**config.mk**
```make
export PLATFORM = ihp-sg13g2
export DESIGN_NAME = fifo_packer
export DESIGN_NICKNAME = d
export VERILOG_FILES = /design/src/rtl/fifo_packer.sv
export SDC_FILE = /design/constraint.sdc
export NUM_CORES = 1
export LEC_CHECK = 0
export BUFFER_PORTS_ARGS = -buffer_cell sg13g2_buf_2
export CAP_MARGIN = 20
export CORE_MARGIN = 20
export CORE_UTILIZATION = 55
export DETAILED_ROUTE_END_ITERATION = 10
export PLACE_DENSITY_LB_ADDON = 0.12
export SLEW_MARGIN = 20
export SYNTH_ARGS = -nofsm -noshare
export SYNTH_HDL_FRONTEND = slang
export SYNTH_SLANG_ARGS = --single-unit
```
**constraint.sdc**
```tcl
create_clock -name clk -period 3.7 [get_ports clk]
set_clock_uncertainty 0.05 [all_clocks]
set_input_delay 1.11 -clock clk [delete_from_list [all_inputs] [get_ports clk]]
set_output_delay 1.11 -clock clk [all_outputs]
set_load 0.05 [all_outputs]
```
**src/rtl/fifo_packer.sv**
```systemverilog
`default_nettype none
// ============================================================================
//  Module      : fifo_packer
//  Description : Pops WORDS consecutive entries from an upstream show-ahead
//                FIFO and presents them as one wide packed word with a
//                valid/ready handshake. Slot 0 of the packet (the first entry
//                popped) lands in the least-significant DATA_WIDTH bits.
//
//  Ports
//    clk         in   single clock, rising edge
//    rst_n       in   asynchronous active-low reset
//    enable      in   permits a new packet to start (sampled in IDLE and in
//                     the OUT handshake cycle only)
//    fifo_empty  in   upstream FIFO empty flag
//    fifo_rdata  in   upstream FIFO head entry, valid while fifo_empty=0
//    fifo_rden   out  pop request to upstream FIFO (combinational)
//    out_data    out  packed word, DATA_WIDTH*WORDS bits
//    out_valid   out  out_data holds a complete packet
//    out_ready   in   downstream accepts out_data
//    busy        out  block is in any state other than IDLE
//    pkt_count   out  number of packets accepted downstream (wraps)
//
//  Revision    : 1.0  initial release
// ============================================================================
module fifo_packer #(
    parameter int DATA_WIDTH = 8,
    parameter int WORDS      = 8
) (
    input  logic                          clk,
    input  logic                          rst_n,
    input  logic                          enable,
    input  logic                          fifo_empty,
    input  logic [DATA_WIDTH-1:0]         fifo_rdata,
    output logic                          fifo_rden,
    output logic [DATA_WIDTH*WORDS-1:0]   out_data,
    output logic                          out_valid,
    input  logic                          out_ready,
    output logic                          busy,
    output logic [15:0]                   pkt_count
);

    localparam int                IDX_W      = (WORDS > 1) ? $clog2(WORDS) : 1;
    localparam logic [IDX_W-1:0]  C_LAST_IDX = IDX_W'(WORDS - 1);

    typedef enum logic [1:0] {
        ST_IDLE = 2'd0,
        ST_FILL = 2'd1,
        ST_OUT  = 2'd2
    } state_t;

    state_t                        r_state;
    state_t                        w_state_nxt;
    logic [IDX_W-1:0]              r_idx;
    logic [DATA_WIDTH*WORDS-1:0]   r_out_data;
    logic [15:0]                   r_pkt_count;
    logic                          w_pop;
    logic                          w_last_pop;
    logic                          w_handshake;

    // A pop happens on every FILL cycle the FIFO has data; an empty FIFO
    // simply stalls the fill with no timeout.
    assign w_pop       = (r_state == ST_FILL) && !fifo_empty;
    assign w_last_pop  = w_pop && (r_idx == C_LAST_IDX);
    assign w_handshake = (r_state == ST_OUT) && out_ready;

    // ------------------------------------------------------------------
    // State register
    // ------------------------------------------------------------------
    always_ff @(posedge clk or negedge rst_n) begin
        if (!rst_n) begin
            r_state <= ST_IDLE;
        end else begin
            r_state <= w_state_nxt;
        end
    end

    // ------------------------------------------------------------------
    // Next-state logic. enable is only looked at in IDLE and on the OUT
    // handshake, so dropping it mid-FILL lets the packet complete.
    // ------------------------------------------------------------------
    always_comb begin
        w_state_nxt = r_state;
        case (r_state)
            ST_IDLE: begin
                if (enable) begin
                    w_state_nxt = ST_FILL;
                end
            end
            ST_FILL: begin
                if (w_last_pop) begin
                    w_state_nxt = ST_OUT;
                end
            end
            ST_OUT: begin
                if (out_ready) begin
                    w_state_nxt = enable ? ST_FILL : ST_IDLE;
                end
            end
            default: begin
                w_state_nxt = ST_IDLE;
            end
        endcase
    end

    // ------------------------------------------------------------------
    // Slot index: advances per pop, cleared on the final slot so that
    // non-power-of-two WORDS also restart at slot 0.
    // ------------------------------------------------------------------
    always_ff @(posedge clk or negedge rst_n) begin
        if (!rst_n) begin
            r_idx <= '0;
        end else if (w_pop) begin
            if (w_last_pop) begin
                r_idx <= '0;
            end else begin
                r_idx <= r_idx + 1'b1;
            end
        end
    end

    // ------------------------------------------------------------------
    // Packet register. Each pop overwrites only its own slot; the rest of
    // the word keeps its previous contents until overwritten in turn.
    // ------------------------------------------------------------------
    always_ff @(posedge clk or negedge rst_n) begin
        if (!rst_n) begin
            r_out_data <= '0;
        end else if (w_pop) begin
            for (int k = 0; k < WORDS; k++) begin
                if (r_idx == IDX_W'(k)) begin
                    r_out_data[k*DATA_WIDTH +: DATA_WIDTH] <= fifo_rdata;
                end
            end
        end
    end

    // ------------------------------------------------------------------
    // Accepted-packet counter, wraps naturally at 16 bits.
    // ------------------------------------------------------------------
    always_ff @(posedge clk or negedge rst_n) begin
        if (!rst_n) begin
            r_pkt_count <= 16'h0000;
        end else if (w_handshake) begin
            r_pkt_count <= r_pkt_count + 16'd1;
        end
    end

    // out_valid and busy decode straight from the state register, so the
    // asynchronous reset clears them immediately.
    assign fifo_rden = w_pop;
    assign out_data  = r_out_data;
    assign out_valid = (r_state == ST_OUT);
    assign busy      = (r_state != ST_IDLE);
    assign pkt_count = r_pkt_count;

endmodule
`default_nettype wire

```
==> flow_metrics.tcl, run 1 <==
set metrics [dict create \
    synth_top_cell_by_area "dfrbpq_1" \
    relSlewSlack_pct 78.9 \
    path_max_fanout 3 \
    hold_viol_final 0 \
    layout.nets 360 \
    final-setup-viol-count 0 \
    cts_tree "built" \
    synth_top_area_share_pct 67.5 \
    cts.sinks 85 \
    fmax_mhz 382 \
    viasPerCell 5.71 \
    io_buffers 95 \
    maxSlewViolCount 0 \
    cp_data_required_time_ns 2.54 \
    cts-htree-levels 4 \
    antenna_found_initial 0 \
    ioPinCount 96 \
    grt_pass1_wl_microns 16300 \
    place.gp.congestion 0.532 \
    first_pass_iters 4 \
    grt.overflow.total 0 \
    ir_worst_vdd_v 0.00341 \
    drtIter0Drc 77 \
    synth_nets 237 \
    cts-resized-gates 0 \
    arrival_ns 1.46 \
    die_area_sq_um 21300 \
    fin_crit_sh_pct 70.7 \
    nWellTaps 0 \
    grt_pass1_vias 2251 \
    dp_cells 328 \
    postCtsHoldBufs 0 \
    die_x_microns 146 \
    std_cell_rows 27 \
    cp_cell_sequence "buf_2 -> nor2_1 -> buf_2" \
    cpPeakStageDelay_ns 0.17 \
    grt_use_total_pct 7.14 \
    antennaDiodeCount 0 \
    ys_types 25 \
    yosys-top-cells-area "dfrbpq_1 68%, mux2_1 19%, xnor2_1 4.0%" \
    synth_area_sq_um 6170 \
    vias 2034 \
    wl_metal2_microns 5890 \
    wl_metal3_microns 4910 \
    synth-main-ff-cell "dfrbpq_1" \
    area_growth_pct 21.9 \
    hold_class "flop to flop" \
    syn_inst 224 \
    cellPowerDensity_nw_per_um2 491 \
    place_ws_ns 1.08 \
    clock_latency_ns 0.33 \
    violations "fanout limit" \
    start_util_pct 57.2 \
    ys_warn_count 1 \
    cts_made_buffers 17 \
    clk_pin_slew_ns 0.03 \
    critPathKind "input port to primary output" \
    worstMarginPinSlew_ns 0.530 \
    synthMostInstantiatedCell "dfrbpq_1" \
    post-cts-setup-buffers 0 \
    synth_common_cells "85 x dfrbpq_1, 64 x mux2_1, 17 x xnor2_1" \
    rsz0062_at_grt "no" \
    wl_metal4_microns 85 \
    tns_ns 0 \
    drc 0 \
    fp.coreArea_sq_um 10800 \
    fin_crit_ns 2.62 \
    critPathCaptureType "primary output" \
    status "finished with violations" \
    start_kind "input port" \
    clockBufferDepth 2 \
    post_dp_cell_area_sq_um 7070 \
    p_leak_nw 264 \
    syn_area_per_cell_sq_um 27.5 \
    ys_seq_area_share_pct 67.5 \
    synth_seq_cells 85 \
    stdcell_area_sq_um 7520 \
    wirelength_microns 10900 \
    grt_max_degree 17 \
    setup_ws_ns 1.08 \
    instances_no_fill 356 \
    fp.dieH_microns 146 \
    wl_per_cell_microns 30.6 \
    worst_hold_slack_ns 0.235 \
    detail-route-antenna-nets 0 \
    dpl.hpwl_microns 8430 \
    fanout_violations 1 \
    cpMaxStageDelayCell "buf_2" \
    cts_root_buffer "buf_4" \
    max_cap_viol_count 0 \
    crit_path_frequent_cell "buf_2" \
    drive_above_1_share_pct 33.4 \
]
-- path summary, 6_finish.rpt --
check	to	cells after the start	start	slack (ns)
setup / recovery	fifo_rden	3	fifo_empty	1.08
hold / removal	pkt_count[15]	1	pkt_count[15]	0.24
setup reg to reg	out_data[24]	4	r_state[1]	2.24
hold reg to reg	pkt_count[15]	1	pkt_count[15]	0.24
max in group asynchronous	out_data[21]	4	rst_n	1.91
min in group asynchronous	out_data[54]	1	rst_n	0.98
-- where the power goes --
part | internal [W] | switching [W]
sequential | 0.00176 | 0.000134
combinational | 0.000425 | 0.000813
clock | 0.000334 | 0.000227
-- placed cells by master (no fill, tap or decap), drive strengths merged, types with 2 or more instances in the layout --
master  instances
xor2            2
nand2           9
nor2            3
nand2b          3
inv            17
dfrbpq         85
xnor2          17
mux2           64
nand4           5
nor3            7
nand3           7
nand3b          2
buf           127
-- registers in the layout (all words and copies together) (netlist names) --
name	cells
r_idx	3
r_state	2
pkt_count	16
out_data	64
-- layout make-up --
class / instances / area (sq um)
clock inverters: 11 / 59.9
flip-flops and latches: 85 / 4160
inverters: 6 / 32.7
repair buffers: 110 / 971
fillers: 459 / 3260
clock buffers: 17 / 392
multi-input cells: 127 / 1900
-- stage by stage --
stage | total power [W] | utilization, %
6_report | 0.00369 | 69.7
5_1_grt | 0.00384 | 69.7
4_1_cts | 0.00373 | 69.7
3_5_place_dp | 0.00317 | 65.6
3_3_place_gp | 0.00315 | 65.6
2_1_floorplan | 0.00277 | -
-- metal layers --
| metal | GRT usage, % | part of all wire, % |
|---|---|---|
| Metal5 | 0 | 0 |
| Metal2 | 17.8 | 54 |
| Metal3 | 11.5 | 45 |
| Metal4 | 0 | 0.78 |
-- worst max-delay path: cells and delay by family --
kind                   cells  cell delay (ns)
buffers and inverters      2             0.24
AND/OR/NAND/NOR            1             0.10
-- logic make-up after synthesis --
group / count (synthesis) / synth area share, %
DFF: 85 / 67.5
muxes: 64 / 18.8
and+or+nand+nor: 43 / 7.32
xor gates and xnor gates: 19 / 4.47
AOI/OAI and AO/OA: 1 / 0.147
buffers and inverters: 12 / 1.74
Note: power is estimated with default switching activity, not from simulation.
==> run 2, diff against run 1 <==
ABC_AREA = 1   (was default)
CORE_UTILIZATION = 52   (was 55)
clock period = 2.5 ns   (was 3.7 ns; I/O delays follow)
==> run 2 against run 1 <==
  * The flow still finishes with violations (fanout limit)
  * Die area increased by 3.5%
  * Sequential power grew 43%
  * Critical path depth is the same
  * Sequential cell count stayed put
  * Synthesized cell count up 43%
  * Register-to-register slack got worse by 1.4 ns
  * Wire length up 11%
  * Utilization is 1.4 points lower
  * Non-clock buffer count up 17
  * Clock power increased by 50%
  * Largest power group unchanged
==> flow_metrics.tcl, run 2 <==
set metrics [dict create \
    status "finished with violations" \
    violations "fanout limit" \
    cpMaxStageDelayCell "nor3_1" \
    first_pass_iters 4 \
    yosys-top-cells-area "dfrbpq_1 68%, o21ai_1 10%, nand2_1 9.0%" \
    syn_area_per_cell_sq_um 19.1 \
    antenna_found_initial 0 \
    grt_use_metal3_pct 11.7 \
    place.gp.congestion 0.525 \
    nWellTaps 0 \
    grt_pass1_vias 2648 \
    synth_nets 333 \
    fp.coreArea_sq_um 11000 \
    die_area_sq_um 22000 \
    cellPowerDensity_nw_per_um2 677 \
    ir_worst_vdd_v 0.00808 \
    cts.sinks 85 \
    fin_crit_ns 2.20 \
    rsz0062_at_grt "no" \
    synth_seq_cells 85 \
    dpl.hpwl_microns 9150 \
    vias 2590 \
    grt_pass1_wl_microns 18200 \
    detail-route-antenna-nets 0 \
    std_cell_rows 27 \
    grt.busiest_layer "Metal2" \
    cpPeakStageDelay_ns 0.34 \
    max_cap_viol_count 0 \
    syn_inst 320 \
    cp_data_required_time_ns 1.70 \
    ys_seq_area_share_pct 68.1 \
    postCtsHoldBufs 0 \
    synth_mux_area_share_pct 0 \
    grt_use_total_pct 7.66 \
    grt.overflow.total 0 \
    fmax_mhz 454 \
    clockBufferDepth 2 \
    use_metal2_pct 19.9 \
    mostFrequentLayoutCells "95 x buf_2, 85 x dfrbpq_1, 76 x nand2_1, 68 x o21ai_1, 34 x inv_1" \
    cts-htree-levels 4 \
    synth_common_cells "85 x dfrbpq_1, 76 x nand2_1, 68 x o21ai_1" \
    synth_area_sq_um 6110 \
    start_kind "input port" \
    rrSetupSlack_ns 0.83 \
    worstMarginPinSlew_ns 0.415 \
    drc 0 \
    stdcell_area_sq_um 7530 \
    drtIter0Drc 130 \
    io_buffers 95 \
    relSlewSlack_pct 83.5 \
    cts-resized-gates 0 \
    cts_made_buffers 17 \
    ys_types 17 \
    arrival_ns 1.40 \
    final-setup-viol-count 0 \
    antennaDiodeCount 0 \
    synth_comb_area_leader "simple AND/OR/NAND/NOR gates" \
    p_leak_nw 260 \
    maxSlewViolCount 0 \
    cts_tree "built" \
    cp_cell_sequence "buf_2 -> nor3_1 -> buf_2" \
    synth_compound_area_share_pct 11.0 \
    ioPinCount 96 \
    synth_xor_area_share_pct 2.38 \
    path_max_fanout 5 \
    wirelength_microns 12000 \
    hold_class "flop to flop" \
    post-cts-setup-buffers 0 \
    synth_top_area_share_pct 68.1 \
    fp.dieH_microns 148 \
    start_util_pct 55.4 \
    clk_pin_slew_ns 0.03 \
    cts_root_buffer "buf_4" \
    critPathKind "input port to primary output" \
    fanout_violations 1 \
    synth-simple-area-share_pct 14.3 \
    layout.nets 462 \
    fin_crit_sh_pct 88.1 \
    wl_per_cell_microns 26.3 \
    tns_ns 0 \
    grt_max_degree 17 \
    ys_warn_count 1 \
    post_dp_cell_area_sq_um 7080 \
    hold_viol_final 0 \
    synth-main-ff-cell "dfrbpq_1" \
    largest_register_ff_count 64 \
    layout_commonest_cell "buf_2" \
    drive_above_1_share_pct 25.5 \
    die_x_microns 148 \
    clock_latency_ns 0.33 \
    viasPerCell 5.66 \
    crit_path_frequent_cell "buf_2" \
    synth_top_cell_by_area "dfrbpq_1" \
    critPathCaptureType "primary output" \
    synthMostInstantiatedCell "dfrbpq_1" \
    use_metal4_pct 0 \
    area_growth_pct 23.3 \
]
==> run 2: kinds of logic after synthesis <==
kind of cell    count (synthesis)
simple gates                  110
flops                          85
compound gates                 74
buf+inv                        41
xor+xnor                       10
==> run 2: layout make-up <==
cell class / count / area, sq um
clock inverters: 11 / 59.9
fillers: 552 / 3490
multi-input cells: 194 / 1690
inverters: 24 / 136
flip-flops and latches: 85 / 4160
repair buffers: 127 / 1090
clock buffers: 17 / 392
==> run 2: where the power goes <==
group	internal [W]	switching, W
Combinational	0.000412	0.00114
Sequential	0.00251	0.000191
Clock	0.000496	0.000345
Total	0.00342	0.00168
==> run 2: worst max-delay path: cells and delay by family <==
kind                   cells  cell delay [ns]
buffers and inverters      2             0.31
AND/OR/NAND/NOR            1             0.34
==> run 2: stage by stage <==
step	setup WS (ns)	hold WS, ns	util [%]	total power (W)	instances
5_1_grt	0.259	0.252	68.3	0.00531	458
3_3_place_gp	0.301	0.220	64.2	0.00426	430
4_1_cts	0.294	0.238	68.3	0.00514	458
2_1_floorplan	0.507	0.246	-	0.00376	320
6_report	0.297	0.237	68.3	0.00510	458
3_5_place_dp	0.276	0.229	64.2	0.00430	430
==> run 2: worst paths after layout <==
kind,start,cells past startpoint,end
min in group asynchronous,rst_n,1,out_data[44]
worst min register to register,pkt_count[15],1,pkt_count[15]
worst max register to register,r_state[0],8,out_data[36]
worst max-delay path,fifo_empty,3,fifo_rden
worst min-delay path,pkt_count[15],1,pkt_count[15]
max in group asynchronous,rst_n,4,out_data[57]
==> run 2: routing by layer <==
layer	routed length, microns	share of wire [%]
Metal5	0	0
Metal4	63	0.52
Metal3	5300	44
Metal2	6660	55
==> run 3, diff against run 2 <==
MAX_ROUTING_LAYER = Metal4   (was default)
==> run 3 against run 2 <==
  * Wire length is 0.18% lower
  * Clock power about the same
  * Sequential power about the same
  * Largest power group unchanged
  * Utilization unchanged
  * Global-route usage increased by 3.0 points
  * Critical path depth unchanged
  * The flow still finishes with violations (fanout limit)
==> flow_metrics.tcl, run 3 (synthesis results as in run 2) <==
set metrics [dict create \
    status "finished with violations" \
    violations "fanout limit" \
    cellPowerDensity_nw_per_um2 677 \
    cp_cell_sequence "buf_2 -> nor3_1 -> buf_2" \
    fanout_violations 1 \
    drc 0 \
    start_util_pct 55.4 \
    clockBufferDepth 2 \
    die_x_microns 148 \
    critPathKind "input port to primary output" \
    power_w 0.00510 \
    worstMarginPinSlew_ns 0.430 \
    clock_latency_ns 0.33 \
    layout_commonest_cell "buf_2" \
    cp_data_required_time_ns 1.70 \
    die_area_sq_um 22000 \
    max_cap_viol_count 0 \
    detail-route-antenna-nets 0 \
    antennaDiodeCount 0 \
    fill_cells 552 \
    mostFrequentLayoutCells "95 x buf_2, 85 x dfrbpq_1, 76 x nand2_1, 68 x o21ai_1, 34 x inv_1" \
    std_cell_rows 27 \
    grt_use_total_pct 10.7 \
    tns_ns 0 \
    dpl.hpwl_microns 9150 \
    rsz0062_at_grt "no" \
    start_kind "input port" \
    p_leak_nw 260 \
    cts_root_buffer "buf_4" \
    utilization_pct 68.3 \
    relSlewSlack_pct 82.8 \
    crit_path_frequent_cell "buf_2" \
    wl_per_cell_microns 26.2 \
    hold_class "flop to flop" \
    ir_worst_vdd_v 0.00807 \
    place.gp.congestion 0.650 \
    nWellTaps 0 \
    fp.dieH_microns 148 \
    clk_pin_slew_ns 0.03 \
    area_growth_pct 23.3 \
    ioPinCount 96 \
    cpPeakStageDelay_ns 0.35 \
    cpMaxStageDelayCell "nor3_1" \
    fin_crit_ns 2.22 \
    grt_pass1_vias 2674 \
    hold_viol_final 0 \
    vias 2574 \
    final-setup-viol-count 0 \
    cts-resized-gates 0 \
    drtIter0Drc 109 \
    grt_pass1_wl_microns 18200 \
    maxSlewViolCount 0 \
    critPathCaptureType "primary output" \
    cts_made_buffers 17 \
    fin_crit_sh_pct 88.7 \
    arrival_ns 1.42 \
    antenna_found_initial 0 \
    layout.nets 462 \
    path_max_fanout 5 \
    grt.overflow.total 0 \
    post-cts-setup-buffers 0 \
    viasPerCell 5.62 \
    largest_register_ff_count 64 \
    multiInputGateArea_sq_um 1690 \
    fmax_mhz 451 \
    drive_above_1_share_pct 25.5 \
    wirelength_microns 12000 \
    io_buffers 95 \
    seqCellArea_sq_um 4160 \
    cts_tree "built" \
    fp.coreArea_sq_um 11000 \
    cts.sinks 85 \
    cts-htree-levels 4 \
    grt_max_degree 17 \
    postCtsHoldBufs 0 \
    first_pass_iters 4 \
]
==> run 3: worst max-delay path: cells and delay by family <==
family | cells | cell delay, ns
buf+inv | 2 | 0.32
simple gates | 1 | 0.35
==> run 3: layout make-up <==
type / instances / area share, %
clock buffer: 17 / 5.20
inverter: 24 / 1.81
timing repair buffer: 127 / 14.5
sequential: 85 / 55.3
multi-input combinational: 194 / 22.4
clock inverter: 11 / 0.795
==> run 3: per-layer routing <==
layer / vias to the layer above / wire length (microns) / GRT usage (%) / part of all wire [%]
Metal2: 1174 / 6640 / 20.0 / 55
Metal4: 0 / 60 / 0 / 0.50
Metal3: 17 / 5300 / 11.7 / 44
Metal5: - / 0 / - / 0
Metal1: 1383 / - / - / -
==> run 3: report_power, final <==
| group | internal [W] | switching, W | total (W) |
|---|---|---|---|
| sequential | 0.00251 | 0.000190 | 0.00270 |
| clock | 0.000496 | 0.000345 | 0.000841 |
| combinational | 0.000412 | 0.00114 | 0.00156 |
==> run 3: path summary, 6_finish.rpt <==
kind | start | endpoint | slack [ns] | cells past startpoint
max | fifo_empty | fifo_rden | 0.28 | 3
min | pkt_count[15] | pkt_count[15] | 0.24 | 1
max reg2reg | r_state[0] | out_data[36] | 0.82 | 8
min reg2reg | pkt_count[15] | pkt_count[15] | 0.24 | 1
max in group asynchronous | rst_n | out_data[57] | 1.20 | 4
min in group asynchronous | rst_n | out_data[44] | 0.60 | 1
==> run 3: metrics by stage <==
step | worst slack [ns] | instances | area (sq um) | hold WS (ns)
6_report | 0.283 | 458 | 7530 | 0.237
5_1_grt | 0.259 | 458 | 7530 | 0.252
4_1_cts | 0.294 | 458 | 7530 | 0.238
3_5_place_dp | 0.276 | 430 | 7080 | 0.229
3_3_place_gp | 0.301 | 430 | 7080 | 0.220
2_1_floorplan | 0.507 | 320 | 6110 | 0.246
